<file path="src/rtl/bist_cut_target_if.sv">
// Bus between the BIST engine (master) and the circuit-under-test responder (slave).
// fault_state_dbg exposes the fault FSM state so checkers can bind to it.
interface bist_cut_target_if #(
    parameter int W     = 4,
    parameter int SIG_W = 16
);
    localparam int BW = $clog2(W);

    logic [W-1:0]     drive_i;
    logic             hold_i;
    logic             fault_we_i;
    logic [1:0]       fault_mode_i;
    logic [BW-1:0]    fault_bit_i;
    logic             sig_clr_i;
    logic [W-1:0]     state_o;
    logic [SIG_W-1:0] sig_o;
    logic [7:0]       cycle_cnt_o;
    logic             fault_active_o;
    logic [1:0]       fault_state_dbg;

    modport master (
        output drive_i, hold_i, fault_we_i, fault_mode_i, fault_bit_i, sig_clr_i,
        input  state_o, sig_o, cycle_cnt_o, fault_active_o, fault_state_dbg
    );

    modport slave (
        input  drive_i, hold_i, fault_we_i, fault_mode_i, fault_bit_i, sig_clr_i,
        output state_o, sig_o, cycle_cnt_o, fault_active_o, fault_state_dbg
    );
endinterface

</file>
<file path="src/rtl/bist_cut_target.sv">
// CUT responder for the BIST engine: rotating-XOR state register with run-time fault
// injection, a MISR over the state stream and a saturating update counter.
module bist_cut_target #(
    parameter int               W         = 4,
    parameter int               SIG_W     = 16,
    parameter logic [SIG_W-1:0] MISR_POLY = 16'h1021,
    parameter logic [SIG_W-1:0] MISR_SEED = 16'h0000
) (
    input logic              clk,
    input logic              trst,
    bist_cut_target_if.slave bus
);
    localparam int BW = $clog2(W);

    typedef enum logic [1:0] {
        F_IDLE      = 2'd0,
        F_STUCK     = 2'd1,
        F_FLIP_PEND = 2'd2,
        F_FLIP_DONE = 2'd3
    } fault_state_t;

    fault_state_t     fault_state, fault_next;
    logic             stuck_val;
    logic [BW-1:0]    fault_bit;
    logic [W-1:0]     state_q, state_next, raw;
    logic [SIG_W-1:0] sig_q, misr_next;
    logic [7:0]       cnt_q;
    logic             update;

    assign update = ~bus.hold_i;

    // Fault FSM: a config write always wins over the flip-consumed transition,
    // but the update in the same cycle still sees the old registered state.
    always_comb begin
        fault_next = fault_state;
        if (update && fault_state == F_FLIP_PEND)
            fault_next = F_FLIP_DONE;
        if (bus.fault_we_i) begin
            case (bus.fault_mode_i)
                2'b00:   fault_next = F_IDLE;
                2'b01:   fault_next = F_STUCK;
                2'b10:   fault_next = F_STUCK;
                default: fault_next = F_FLIP_PEND;
            endcase
        end
    end

    always_comb begin
        raw        = {state_q[W-2:0], state_q[W-1]} ^ bus.drive_i;
        state_next = raw;
        case (fault_state)
            F_STUCK:     state_next[fault_bit] = stuck_val;
            F_FLIP_PEND: state_next[fault_bit] = ~raw[fault_bit];
            default:     state_next = raw;
        endcase
    end

    // MISR absorbs the state value as it stood before this update.
    always_comb begin
        misr_next = {sig_q[SIG_W-2:0], 1'b0}
                  ^ (sig_q[SIG_W-1] ? MISR_POLY : '0)
                  ^ SIG_W'(state_q);
    end

    always_ff @(posedge clk or posedge trst) begin
        if (trst) begin
            fault_state <= F_IDLE;
            stuck_val   <= 1'b0;
            fault_bit   <= '0;
        end else begin
            fault_state <= fault_next;
            if (bus.fault_we_i) begin
                stuck_val <= (bus.fault_mode_i == 2'b10);
                fault_bit <= bus.fault_bit_i;
            end
        end
    end

    always_ff @(posedge clk or posedge trst) begin
        if (trst) begin
            state_q <= '0;
            sig_q   <= MISR_SEED;
            cnt_q   <= 8'd0;
        end else begin
            if (update)
                state_q <= state_next;
            if (bus.sig_clr_i) begin
                sig_q <= MISR_SEED;
                cnt_q <= 8'd0;
            end else if (update) begin
                sig_q <= misr_next;
                if (cnt_q != 8'd255)
                    cnt_q <= cnt_q + 8'd1;
            end
        end
    end

    assign bus.state_o         = state_q;
    assign bus.sig_o           = sig_q;
    assign bus.cycle_cnt_o     = cnt_q;
    assign bus.fault_active_o  = (fault_state == F_STUCK) || (fault_state == F_FLIP_PEND);
    assign bus.fault_state_dbg = fault_state;
endmodule

</file>
<file path="src/flat_wrapper.sv">
// flat-port wrapper written by rule: the top's interface ports become plain ports
module bist_cut_target_flat 
#(
    parameter int               W         = 4,
    parameter int               SIG_W     = 16,
    parameter logic [SIG_W-1:0] MISR_POLY = 16'h1021,
    parameter logic [SIG_W-1:0] MISR_SEED = 16'h0000
)
  (clk, trst, bus_drive_i, bus_hold_i, bus_fault_we_i, bus_fault_mode_i, bus_fault_bit_i, bus_sig_clr_i, bus_state_o, bus_sig_o, bus_cycle_cnt_o, bus_fault_active_o, bus_fault_state_dbg);
  bist_cut_target_if #(.W(W), .SIG_W(SIG_W)) bus_i ();
  input logic clk;
  input logic trst;
  input wire logic [$bits(bus_i.drive_i)-1:0] bus_drive_i;
  input wire logic [$bits(bus_i.hold_i)-1:0] bus_hold_i;
  input wire logic [$bits(bus_i.fault_we_i)-1:0] bus_fault_we_i;
  input wire logic [$bits(bus_i.fault_mode_i)-1:0] bus_fault_mode_i;
  input wire logic [$bits(bus_i.fault_bit_i)-1:0] bus_fault_bit_i;
  input wire logic [$bits(bus_i.sig_clr_i)-1:0] bus_sig_clr_i;
  output wire logic [$bits(bus_i.state_o)-1:0] bus_state_o;
  output wire logic [$bits(bus_i.sig_o)-1:0] bus_sig_o;
  output wire logic [$bits(bus_i.cycle_cnt_o)-1:0] bus_cycle_cnt_o;
  output wire logic [$bits(bus_i.fault_active_o)-1:0] bus_fault_active_o;
  output wire logic [$bits(bus_i.fault_state_dbg)-1:0] bus_fault_state_dbg;
  assign bus_i.drive_i = bus_drive_i;
  assign bus_i.hold_i = bus_hold_i;
  assign bus_i.fault_we_i = bus_fault_we_i;
  assign bus_i.fault_mode_i = bus_fault_mode_i;
  assign bus_i.fault_bit_i = bus_fault_bit_i;
  assign bus_i.sig_clr_i = bus_sig_clr_i;
  assign bus_state_o = bus_i.state_o;
  assign bus_sig_o = bus_i.sig_o;
  assign bus_cycle_cnt_o = bus_i.cycle_cnt_o;
  assign bus_fault_active_o = bus_i.fault_active_o;
  assign bus_fault_state_dbg = bus_i.fault_state_dbg;
  bist_cut_target #(.W(W), .SIG_W(SIG_W), .MISR_POLY(MISR_POLY), .MISR_SEED(MISR_SEED)) u_core (.clk(clk), .trst(trst), .bus(bus_i));
endmodule
</file>
<file path="config.mk">
export PLATFORM = ihp-sg13g2
export DESIGN_NAME = bist_cut_target_flat
export DESIGN_NICKNAME = d
export VERILOG_FILES = /design/src/rtl/bist_cut_target_if.sv /design/src/rtl/bist_cut_target.sv /design/src/flat_wrapper.sv
export SDC_FILE = /design/constraint.sdc
export NUM_CORES = 1
export LEC_CHECK = 0
export ABC_AREA = 1
export BUFFER_PORTS_ARGS = -buffer_cell sg13g2_buf_4
export CORE_UTILIZATION = 58
export DETAILED_ROUTE_END_ITERATION = 10
export PLACE_DENSITY = 0.86
export SETUP_SLACK_MARGIN = 0.02
export SLEW_MARGIN = 20
export SYNTH_ARGS = -nofsm -noshare
export SYNTH_HDL_FRONTEND = slang
export SYNTH_SLANG_ARGS = --single-unit
</file>
<file path="constraint.sdc">
create_clock -name clk -period 1.6 [get_ports clk]
set_input_delay 0.32 -clock clk [delete_from_list [all_inputs] [get_ports clk]]
set_output_delay 0.32 -clock clk [all_outputs]
set_load 0.005 [all_outputs]
</file>
# ---- Yosys cells after proc, flatten, opt, wreduce, memory -nomap -nowiden
# Cells that the tools add are included.
dict set report word_totals {
  regBits 33
  inputBits 13
  output_inout_bits 31
  elab_cells 44
}
dict set report op_classes {
  addsub 1
  order_cmp 2
  n_eq_ne 6
  muxes 16
  bitwise_logic 5
  n_reduce_logical 8
}
# cell count
set op_table {}
lappend op_table {{$mux W16} 2}
lappend op_table {{$mux W8} 3}
lappend op_table {{$xor A16 B16 Y16} 1}
lappend op_table {{$xor A16 B4 Y16} 1}
lappend op_table {{$mux W13} 1}
lappend op_table {{$add A8 B1 Y8 const B} 1}
lappend op_table {{$bwmux W4} 2}
lappend op_table {{$ne A8 B8 Y1 const B} 1}
lappend op_table {{$pmux W4 S2} 1}
lappend op_table {{$eq A2 B1 Y1 const B} 2}
lappend op_table {{$eq A2 B2 Y1 const B} 2}
lappend op_table {{$mux W2} 2}
lappend op_table {{$pmux W2 S2} 1}
lappend op_table {{$reduce_bool A2 Y1} 2}
lappend op_table {{$xor A4 B4 Y4} 1}
lappend op_table {{$lt A2 B3 Y1 const B} 1}
lappend op_table {{$bmux W1 S2} 1}
lappend op_table {{$demux W1 S2} 1}
lappend op_table {{$ge A2 B1 Y1 const B} 1}
lappend op_table {{$logic_and A1 B1 Y1} 2}
lappend op_table {{$logic_not A2 Y1} 1}
lappend op_table {{$mux W1} 2}
lappend op_table {{$ne A2 B1 Y1 const B} 1}
lappend op_table {{$not A1 Y1} 2}
lappend op_table {{other kinds (3)} 3}

# ---- Depth between registers and ports, before layout
# Gate-level depths: netlist (run 1).
dict set report logic_depth {
  depth_word 6
  ltp_mapped 9
  mapped_depth_nobuf 9
}

# ---- Least setup slack after synthesis (run 1)
# OpenSTA, ideal clock, no wires.
dict set report synth_path {
  path_kind {input -> register}
  startpoint {input port bus_sig_clr_i}
  endpoint {register u_core.cnt_q[5] (netlist: u_core.bus.cycle_cnt_o[5])}
  setup_ns 0.117
  arrival_time_ns 0.943
  required_ns 1.483
  setup_slack_ns 0.540
  stages 7
  n_path_buf 0
  cell_sequence {inv_1 > nand2_1 > inv_1 > nand4_1 > nand2_2 > nand2_1 > nand2_1}
}
dict set report synth_between {
  elab_chain_len 2
  elab_cells_between_ends 4
  classes_between {1 x eq/ne; 1 x mux; 2 x reduce/logical}
}
# item line
set synth_rtl {}
lappend synth_rtl {{start, declared} flat_wrapper.sv:18} ;# input wire logic [$bits(bus_i.sig_clr_i)-1:0] bus_sig_clr_i;
lappend synth_rtl {{$ne A2 B1 Y1 (no line) or $reduce_bool A2 Y1 (tied branches)} -}
lappend synth_rtl {{$reduce_and A2 Y1 (no line)} -}
lappend synth_rtl {{end signal, assigned} bist_cut_target.sv:93} ;# cnt_q <= cnt_q + 8'd1;
lappend synth_rtl {{end, declared} bist_cut_target.sv:27} ;# logic [7:0] cnt_q;
# Parallel ways exist; a longest one is shown, timed or not.
# A chain may end at the register's enable or synchronous reset.

# ---- Worst setup path in the final report (run 1)
dict set report layout_path {
  startpoint {register u_core.fault_state[0] (netlist: u_core.bus.fault_state_dbg[0])}
  endpoint {output port bus_fault_active_o}
}
dict set report layout_between {
  elab_chain_len 2
  elab_cells_between_ends 3
  classes_between {2 x eq/ne; 1 x reduce/logical}
}
# item line
set layout_rtl {}
lappend layout_rtl {{start, declared} bist_cut_target.sv:22} ;# fault_state_t fault_state, fault_next;
lappend layout_rtl {{start signal, assigned} bist_cut_target.sv:71} ;# fault_state <= fault_next;
lappend layout_rtl {{$eq A2 B1 Y1 or $eq A2 B2 Y1 (tied branches)} bist_cut_target.sv:101} ;# assign bus.fault_active_o = (fault_state == F_STUCK) || (fault_state == F_FLIP_PEND);
lappend layout_rtl {{$logic_or A1 B1 Y1 (*)} bist_cut_target.sv:101}
lappend layout_rtl {{end, declared} flat_wrapper.sv:22} ;# output wire logic [$bits(bus_i.fault_active_o)-1:0] bus_fault_active_o;
# Every way passes the cells marked *; elsewhere a longest branch is shown, timed or not.

==> impl_metrics.yaml, run 1 <==
outcome:
  outcome: "finished, final reports clean"
drt:
  finalWirelength_um: 5820
  wl_metal2_um: 3170
  route.metal3.wl_um: 2510
  postRouteAntennaNets: 0
  drtIter0Drc: 67
  drt_pass1_iterations: 4
  post_drt_wl_per_cell_um: 19.7
  metal4_length_um: 144
  drc: 0
  via_count: 1649
  viasPerCell: 5.57
synthesis:
  synth.distinct_cells: 15
  syn_inst: 229
  syn_area_per_cell_um2: 13.7
  ys.warnings.count: 1
  syn-cell-area_um2: 3140
  synth_area_leaders: "dfrbpq_1 51%, nand2_1 16%, o21ai_1 8.1%"
  syn-num-nets: 242
  synth_seq_cells: 33
  yosysTopAreaCell: "dfrbpq_1"
  yosysSeqAreaShare_pct: 51.4
  synth_top_area_share_pct: 51.4
clock_network:
  postCtsHoldBufs: 0
  max-clock-path-buffers: 2
  cts_num_sinks: 33
  cts_tree: "done"
  htreeDepth: 3
  cts-root-buf: "buf_4"
  cts_buffers: 9
  postCtsSetupBuffers: 0
  clock_latency_ps: 220
  clk_pin_slew_worst_paths_ps: 40
  cts_resized: 0
sta:
  fin_setup_tns_ps: 0
  tightest_slew_ps: 337
  drv_fanout: 0
  final_max_slew_viol_count: 0
  finalSetupViolations: 0
  finalCriticalPeriod_ps: 1310
  final.setup_skew_ps: 4.48
  hold_viol_final: 0
  rsz0062_at_grt: "no"
  fmax_ghz: 0.763
  post-route-period-util_pct: 81.9
  slew-limit-headroom_pct: 86.6
setup_path:
  crit_family: "simple AND/OR/NAND/NOR gates"
  critPathRequiredTime_ps: 1280
  cp_cell_sequence: "inv_1, nor2_1, nor2_1, inv_1, buf_4"
  critical_path_arrival_ps: 990
  reg2reg_slack_ps: 310
  max_stage_delay_ps: 220
  crit_buf_inv: 3
  worst-path-max-fanout: 5
  end_kind: "output pin"
  crit_path_top_delay_cell: "dfrbpq_1"
  critical_path_class: "flop to output pin"
  crit_path_start_kind: "flop"
final_layout:
  syn2layout_area_growth_pct: 27.2
  diodes: 0
  drive_gt1_share_pct: 19.3
  fillCellCount: 236
  nets: 304
  multi_input_area_um2: 1320
  seq_area_um2: 1620
  stdcell_area_um2: 4000
pwr:
  power_density_nw_per_um2: 485
  cellLeakagePower_nw: 104
  vdd_drop_max_v: 0.00448
floorplan:
  die-area_um2: 11800
  floorplan.core_area_um2: 5240
  fp.dieW_um: 109
  n_tap_cell: 0
  die_h_um: 109
  initial_core_util_pct: 60.0
  num_rows: 19
  io_pins: 44
placement:
  globalplace.congestion: 0.478
  portBuffers: 43
  place_hpwl_um: 4620
  placed_cell_area_um2: 3830
global_route:
  grt_overflow: 0
  grt_start_max_net_pins: 9
  first_global_vias: 1578
  antenna_found_initial: 0
  grt_pass1_wl_um: 9570
  gr-usage-all-layers_pct: 7.18
min_path:
  hold_class: "primary input to flop"
flow_run:
  drv_cap: 0
## sequential cells by signal (all words and copies together), names as in the netlist
register and flops:
u_core.fault_bit 2, u_core.bus.fault_state_dbg 2, u_core.bus.state_o 4, u_core.bus.sig_o 16
u_core.bus.cycle_cnt_o 8, u_core.stuck_val 1
## per-stage QoR
stage	util [%]	cells	power (mW)	hold slack [ps]	setup slack [ps]
2_1_floorplan	-	229	1.39	286	500
3_3_place_gp	73.1	280	1.53	297	364
3_5_place_dp	73.1	280	1.53	304	303
4_1_cts	76.4	296	1.96	252	277
5_1_grt	76.4	296	2.03	259	171
6_report	76.4	296	1.94	267	290
## synth_stat cells, drive strengths merged
cell,n
o21ai,28
inv,34
nor2,16
xor2,4
nor3,6
a21oi,5
a22oi,2
dfrbpq,33
nand3,19
nand4,1
buf,3
nand2b,6
nand2,72
## worst reg2reg max path, stage by stage (launching register included)
cell	delay, ps
dfrbpq_1	250
nand3_1	160
nor3_2	160
nand4_1	310
nand2_2	170
nand2_1	90
nand2_1	40
## logic make-up after synthesis
group           synth area share, %
flops                          51.4
simple gates                   29.9
xor+xnor                       1.85
compound gates                 10.2
buf+inv                        6.58
## final timing paths
check	cells after the start	start	endpoint
setup / recovery	5	u_core.bus.fault_state_dbg[0]	bus_fault_active_o
hold / removal	3	bus_fault_bit_i[1]	u_core.fault_bit[1]
setup reg to reg	6	u_core.bus.cycle_cnt_o[0]	u_core.bus.cycle_cnt_o[2]
hold reg to reg	2	u_core.bus.sig_o[3]	u_core.bus.sig_o[4]
max in group asynchronous	4	trst	u_core.bus.sig_o[0]
min in group asynchronous	2	trst	u_core.bus.cycle_cnt_o[0]
## report_power, final
part | switching, mW | total [mW] | internal (mW)
registers | 0.0460 | 1.23 | 1.19
clock network | 0.198 | 0.417 | 0.219
logic | 0.148 | 0.290 | 0.142
total | 0.392 | 1.94 | 1.55
## per-layer routing
metal / global-route usage, % / part of all wire (%)
Metal5: 0 / 0
Metal4: 0 / 2.5
Metal3: 11.0 / 43
Metal2: 18.8 / 54
## placed cells by master (no fill, tap or decap)
cell type / instances
a21oi_1: 5
a22oi_1: 2
buf_1: 8
buf_2: 3
buf_4: 52
dfrbpq_1: 33
inv_1: 41
nand2_1: 71
nand2_2: 1
nand2b_1: 6
nand3_1: 19
nand4_1: 1
nor2_1: 16
nor3_1: 5
nor3_2: 1
o21ai_1: 28
xor2_1: 4
## area by class of cell
type | instances | area share [%]
clock buffer | 9 | 3.27
clock inverter | 7 | 0.952
timing repair buffer | 54 | 17.7
sequential | 33 | 40.4
multi-input combinational | 159 | 33.0
inverter | 34 | 4.63
Note: power is estimated with default switching activity, not from simulation.
==> run 2, diff against run 1 <==
Settings changed: CORE_UTILIZATION 58 to 54, PLACE_DENSITY 0.86 to 0.81.
Clock period 1.6 ns to 1.4 ns, I/O delays scaled along.
==> run 2 against run 1 <==
Power is 14% higher; wire length up 1.7%; non-clock buffer count grew 4; sequential share of layout area down 0.27 points; highest routed layer unchanged.
==> impl_metrics.yaml, run 2 (synthesis results as in run 1) <==
final_layout:
  final_cell_count_no_fill: 300
  drive_gt1_share_pct: 18.3
  seq_area_um2: 1620
  final_util_pct: 74.0
  diodes: 0
  largest_reg_flops: 16
  layout_common_cells: "71 x nand2_1, 52 x buf_4, 41 x inv_1, 33 x dfrbpq_1, 28 x o21ai_1"
  multi_input_area_um2: 1320
  syn2layout_area_growth_pct: 28.1
  nets: 308
  fillCellCount: 265
  final_common_cell: "nand2_1"
pwr:
  power_density_nw_per_um2: 550
  p_total_mw: 2.22
  cellLeakagePower_nw: 112
  vdd_drop_max_v: 0.00517
clock_network:
  max-clock-path-buffers: 2
  cts-root-buf: "buf_4"
  postCtsHoldBufs: 0
  clk_pin_slew_worst_paths_ps: 40
  cts_tree: "done"
  cts_buffers: 9
  htreeDepth: 3
  cts_num_sinks: 33
  clock_latency_ps: 220
  postCtsSetupBuffers: 0
setup_path:
  crit_path_start_kind: "flop"
  r2r_start: "u_core.bus.cycle_cnt_o[0]"
  crit_family: "simple AND/OR/NAND/NOR gates"
  critical_path_class: "flop to output pin"
  critPathRequiredTime_ps: 1120
  worst-path-max-fanout: 5
  max_stage_delay_ps: 210
  cpMostUsedCell: "inv_1"
  critical_path_arrival_ps: 910
  crit_path_top_delay_cell: "dfrbpq_1"
  cp_cell_sequence: "inv_1, nor2_2, nor2_1, inv_1, buf_4"
  cp_num_cells: 5
  crit_buf_inv: 3
  reg2reg_depth: 6
  end_kind: "output pin"
  crit_start: "u_core.bus.fault_state_dbg[0]"
sta:
  finalCriticalPeriod_ps: 1190
  final_max_slew_viol_count: 0
  fin_setup_tns_ps: 0
  fmax_ghz: 0.841
  tightest_slew_ps: 335
  finalSetupViolations: 0
  drv_fanout: 0
  rsz0062_at_grt: "no"
  slew-limit-headroom_pct: 86.6
  final.setup_skew_ps: 3.14
  post-route-period-util_pct: 84.9
  hold_viol_final: 0
drt:
  viasPerCell: 5.52
  postRouteAntennaNets: 0
  drc: 0
  metal4_length_um: 154
  post_drt_wl_per_cell_um: 19.7
  drtIter0Drc: 74
  via_count: 1655
  finalWirelength_um: 5920
  wl_metal2_um: 3170
  route.metal3.wl_um: 2590
  drt_pass1_iterations: 4
placement:
  dp.cells: 284
  globalplace.congestion: 0.479
  portBuffers: 43
  place_hpwl_um: 4800
global_route:
  grt_start_max_net_pins: 9
  gr-usage-all-layers_pct: 6.98
  antenna_found_initial: 0
  grt_overflow: 0
  first_global_vias: 1588
  grt_pass1_wl_um: 9650
floorplan:
  fp.dieW_um: 111
  io_pins: 44
  n_tap_cell: 0
  initial_core_util_pct: 57.7
  num_rows: 19
  die-area_um2: 12400
  die_h_um: 111
  floorplan.core_area_um2: 5450
flow_run:
  drv_cap: 0
outcome:
  outcome: "finished, final reports clean"
min_path:
  hold_depth: 3
  min-delay-start: "bus_fault_bit_i[1]"
  hold_class: "primary input to flop"
[run 2: changes by cell type in the layout (fill, tap and decap cells not counted)]
cell,previous run,this run
nor2_1,16,15
nor2_2,0,1
buf_1,8,15
buf_2,3,0
[run 2: metrics by stage]
| step | setup slack (ps) | hold WS [ps] | instance area [µm²] |
|---|---|---|---|
| 6_report | 211 | 220 | 4030 |
| 5_1_grt | 66.8 | 215 | 4030 |
| 4_1_cts | 127 | 216 | 4020 |
| 3_5_place_dp | 245 | 307 | 3860 |
| 2_1_floorplan | 340 | 286 | 3140 |
| 3_3_place_gp | 291 | 298 | 3860 |
[run 2: report_power, final]
part / switching (mW) / total, mW / internal [mW]
clock: 0.227 / 0.477 / 0.250
sequential: 0.0522 / 1.41 / 1.36
combinational: 0.167 / 0.330 / 0.163
total: 0.446 / 2.22 / 1.77
[run 2: layer usage]
| layer | part of all wire [%] | global-route usage, % |
|---|---|---|
| Metal2 | 54 | 18.7 |
| Metal4 | 2.6 | 0 |
| Metal5 | 0 | 0 |
| Metal3 | 44 | 10.3 |
[run 2: repair_timing]
item,in CTS,in global routing
endpoints found under the setup margin,0,1
endpoints found under the hold margin,0,0
resized for setup,0,1
[run 2: final timing paths]
path	endpoint	slack (ps)
setup / recovery	bus_fault_active_o	210
min in group asynchronous	u_core.bus.sig_o[5]	380
hold / removal	u_core.fault_bit[1]	220
max in group asynchronous	u_core.bus.state_o[2]	770
setup reg to reg	u_core.bus.cycle_cnt_o[2]	220
hold reg to reg	u_core.bus.sig_o[13]	320
[run 2: tightest hold or removal path, cell delays in order]
cell     delay [ps]
buf_4            60
nand2_1          30
o21ai_1          40
[run 2: area by class of cell]
| class | instances | share of cell area [%] |
|---|---|---|
| Clock buffer | 9 | 3.24 |
| Clock inverter | 7 | 0.946 |
| Inverter | 34 | 4.59 |
| Multi-Input combinational cell | 159 | 32.9 |
| Sequential cell | 33 | 40.1 |
| Timing Repair Buffer | 58 | 18.2 |
==> run 3, diff against run 2 <==
Settings changed: CORE_UTILIZATION 54 to 49, PLACE_DENSITY 0.81 to 0.78.
Clock period 1.4 ns to 1 ns, I/O delays scaled along.
==> run 3 against run 2 <==
Power increased by 43%; sequential share of layout area shrank 1.9 points; count of clock-buffer cells in the layout stayed put; register-to-register slack got worse by 200 ps; sequential cell count unchanged; global-route usage shrank 0.091 points; cell count increased by 5.0%; non-clock buffer count rose by 15; clock power up 39%; largest cell class unchanged; highest routed layer unchanged.
==> impl_metrics.yaml, run 3 (synthesis results as in run 1) <==
outcome:
  outcome: "finished, final reports clean"
floorplan:
  floorplan.core_area_um2: 6020
  die_h_um: 115
  fp.dieW_um: 115
  io_pins: 44
  num_rows: 20
  initial_core_util_pct: 52.2
  die-area_um2: 13200
  n_tap_cell: 0
pwr:
  sw_frac_of_total_pct: 20.3
  vdd_drop_max_v: 0.00701
  p_switching_mw: 0.645
  power.share.clock_pct: 21.0
  combinationalPowerShare_pct: 17.5
  p_seq_share_pct: 61.5
  cellLeakagePower_nw: 139
  power_density_nw_per_um2: 746
  power.internal_mw: 2.53
placement:
  dp.cells: 296
  place_ws_ps: -21.4
  portBuffers: 43
  globalplace.congestion: 0.486
  place_hpwl_um: 4910
drt:
  postRouteAntennaNets: 0
  via_count: 1664
  post_drt_wl_per_cell_um: 19.9
  drc: 0
  drt_pass1_iterations: 6
  viasPerCell: 5.28
  wl_metal2_um: 3580
  route.metal3.wl_um: 2570
  drtIter0Drc: 97
  metal4_length_um: 110
  finalWirelength_um: 6260
setup_path:
  critPathRequiredTime_ps: 1100
  crit_buf_inv: 0
  critical_path_arrival_ps: 1080
  crit_start: "u_core.bus.cycle_cnt_o[2]"
  cpMostUsedCell: "nand2_1"
  crit_path_start_kind: "flop"
  cp_cell_sequence: "nand3_1, nor3_2, nand4_1, nand2_2, nand2_1, nand2_1"
  crit_path_top_delay_cell: "dfrbpq_2"
  worst-path-max-fanout: 7
  max_stage_delay_ps: 210
  critical_path_class: "flop to flop"
  crit_family: "simple AND/OR/NAND/NOR gates"
  r2r_start: "u_core.bus.cycle_cnt_o[2]"
  end_kind: "flop"
clock_network:
  cts_num_sinks: 33
  clk_pin_slew_worst_paths_ps: 40
  max-clock-path-buffers: 2
  clock_latency_ps: 220
  cts-root-buf: "buf_4"
  cts_tree: "done"
  cts_buffers: 9
  htreeDepth: 3
  postCtsHoldBufs: 0
sta:
  rsz0062_at_grt: "yes"
  slew-limit-headroom_pct: 87.4
  finalSetupViolations: 0
  final.setup_skew_ps: 2.23
  setup_slack_ps: 19.6
  finalCriticalPeriod_ps: 980
  final_max_slew_viol_count: 0
  post-route-period-util_pct: 98.0
  drv_fanout: 0
  tightest_slew_ps: 316
  fmax_ghz: 1.02
  hold_viol_final: 0
final_layout:
  syn2layout_area_growth_pct: 35.3
  final_common_cell: "nand2_1"
  seq_area_um2: 1630
  multi_input_area_um2: 1330
  drive_gt1_share_pct: 22.2
  layout_common_cells: "71 x nand2_1, 52 x buf_4, 40 x inv_1, 28 x o21ai_1, 28 x dfrbpq_1"
  diodes: 0
  nets: 323
  final_cell_count_no_fill: 315
  fillCellCount: 300
  largest_reg_flops: 16
  final_util_pct: 70.6
global_route:
  antenna_found_initial: 0
  gr-usage-all-layers_pct: 6.89
  first_global_vias: 1694
  grt_pass1_wl_um: 10100
  grt_overflow: 0
  grt_start_max_net_pins: 9
min_path:
  hold_class: "primary input to flop"
  min-delay-start: "bus_fault_bit_i[1]"
flow_run:
  drv_cap: 0
run 3: worst min-delay path, stage by stage:
cell,delay (ps)
buf_4,60
nand2_1,30
o21ai_1,40
run 3: final cells by class:
type                       count  share of cell area [%]
clock buffer                   9                    3.07
clock inverter                 7                   0.896
inverter                      34                    4.39
multi-input combinational    159                    31.3
sequential                    33                    38.2
timing repair buffer          73                    22.1
run 3: worst paths after layout:
kind / depth (start not counted) / slack, ps / to
max in group asynchronous: 3 / 430 / u_core.bus.sig_o[5]
min reg2reg: 2 / 310 / u_core.bus.sig_o[14]
max reg2reg: 6 / 20 / u_core.bus.cycle_cnt_o[5]
max: 6 / 20 / u_core.bus.cycle_cnt_o[5]
min in group asynchronous: 2 / 460 / u_core.bus.sig_o[6]
min: 3 / 140 / u_core.fault_bit[1]
run 3: repair_timing:
item | 4_1_cts | 5_1_grt
setup buffers | 1 | 2
gates resized for setup | 1 | 6
setup endpoints to repair | 1 | 10
pin swaps | 1 | 3
run 3: per-layer routing:
| layer | track usage [%] | share of wire [%] |
|---|---|---|
| Metal2 | 17.8 | 57 |
| Metal4 | 0.183 | 1.8 |
| Metal5 | 0 | 0 |
| Metal3 | 10.4 | 41 |
run 3: metrics by stage:
step | instance area [µm²] | power, mW | hold slack, ps | TNS, ps
2_1_floorplan | 3150 | 2.23 | 280 | -38.8
3_3_place_gp | 4050 | 2.50 | 297 | 0
3_5_place_dp | 4050 | 2.51 | 295 | -56.8
4_1_cts | 4230 | 3.18 | 137 | 0
5_1_grt | 4250 | 3.32 | 131 | -136
6_report | 4250 | 3.17 | 141 | 0
run 3: power by group through the flow:
stage | clock network (mW) | registers, mW | logic, mW
floorplan | 0 | 1.98 | 0.256
global placement | 0 | 1.97 | 0.531
detailed placement | 0 | 1.97 | 0.544
CTS | 0.679 | 1.95 | 0.553
global route | 0.738 | 1.96 | 0.625
finish | 0.665 | 1.95 | 0.555
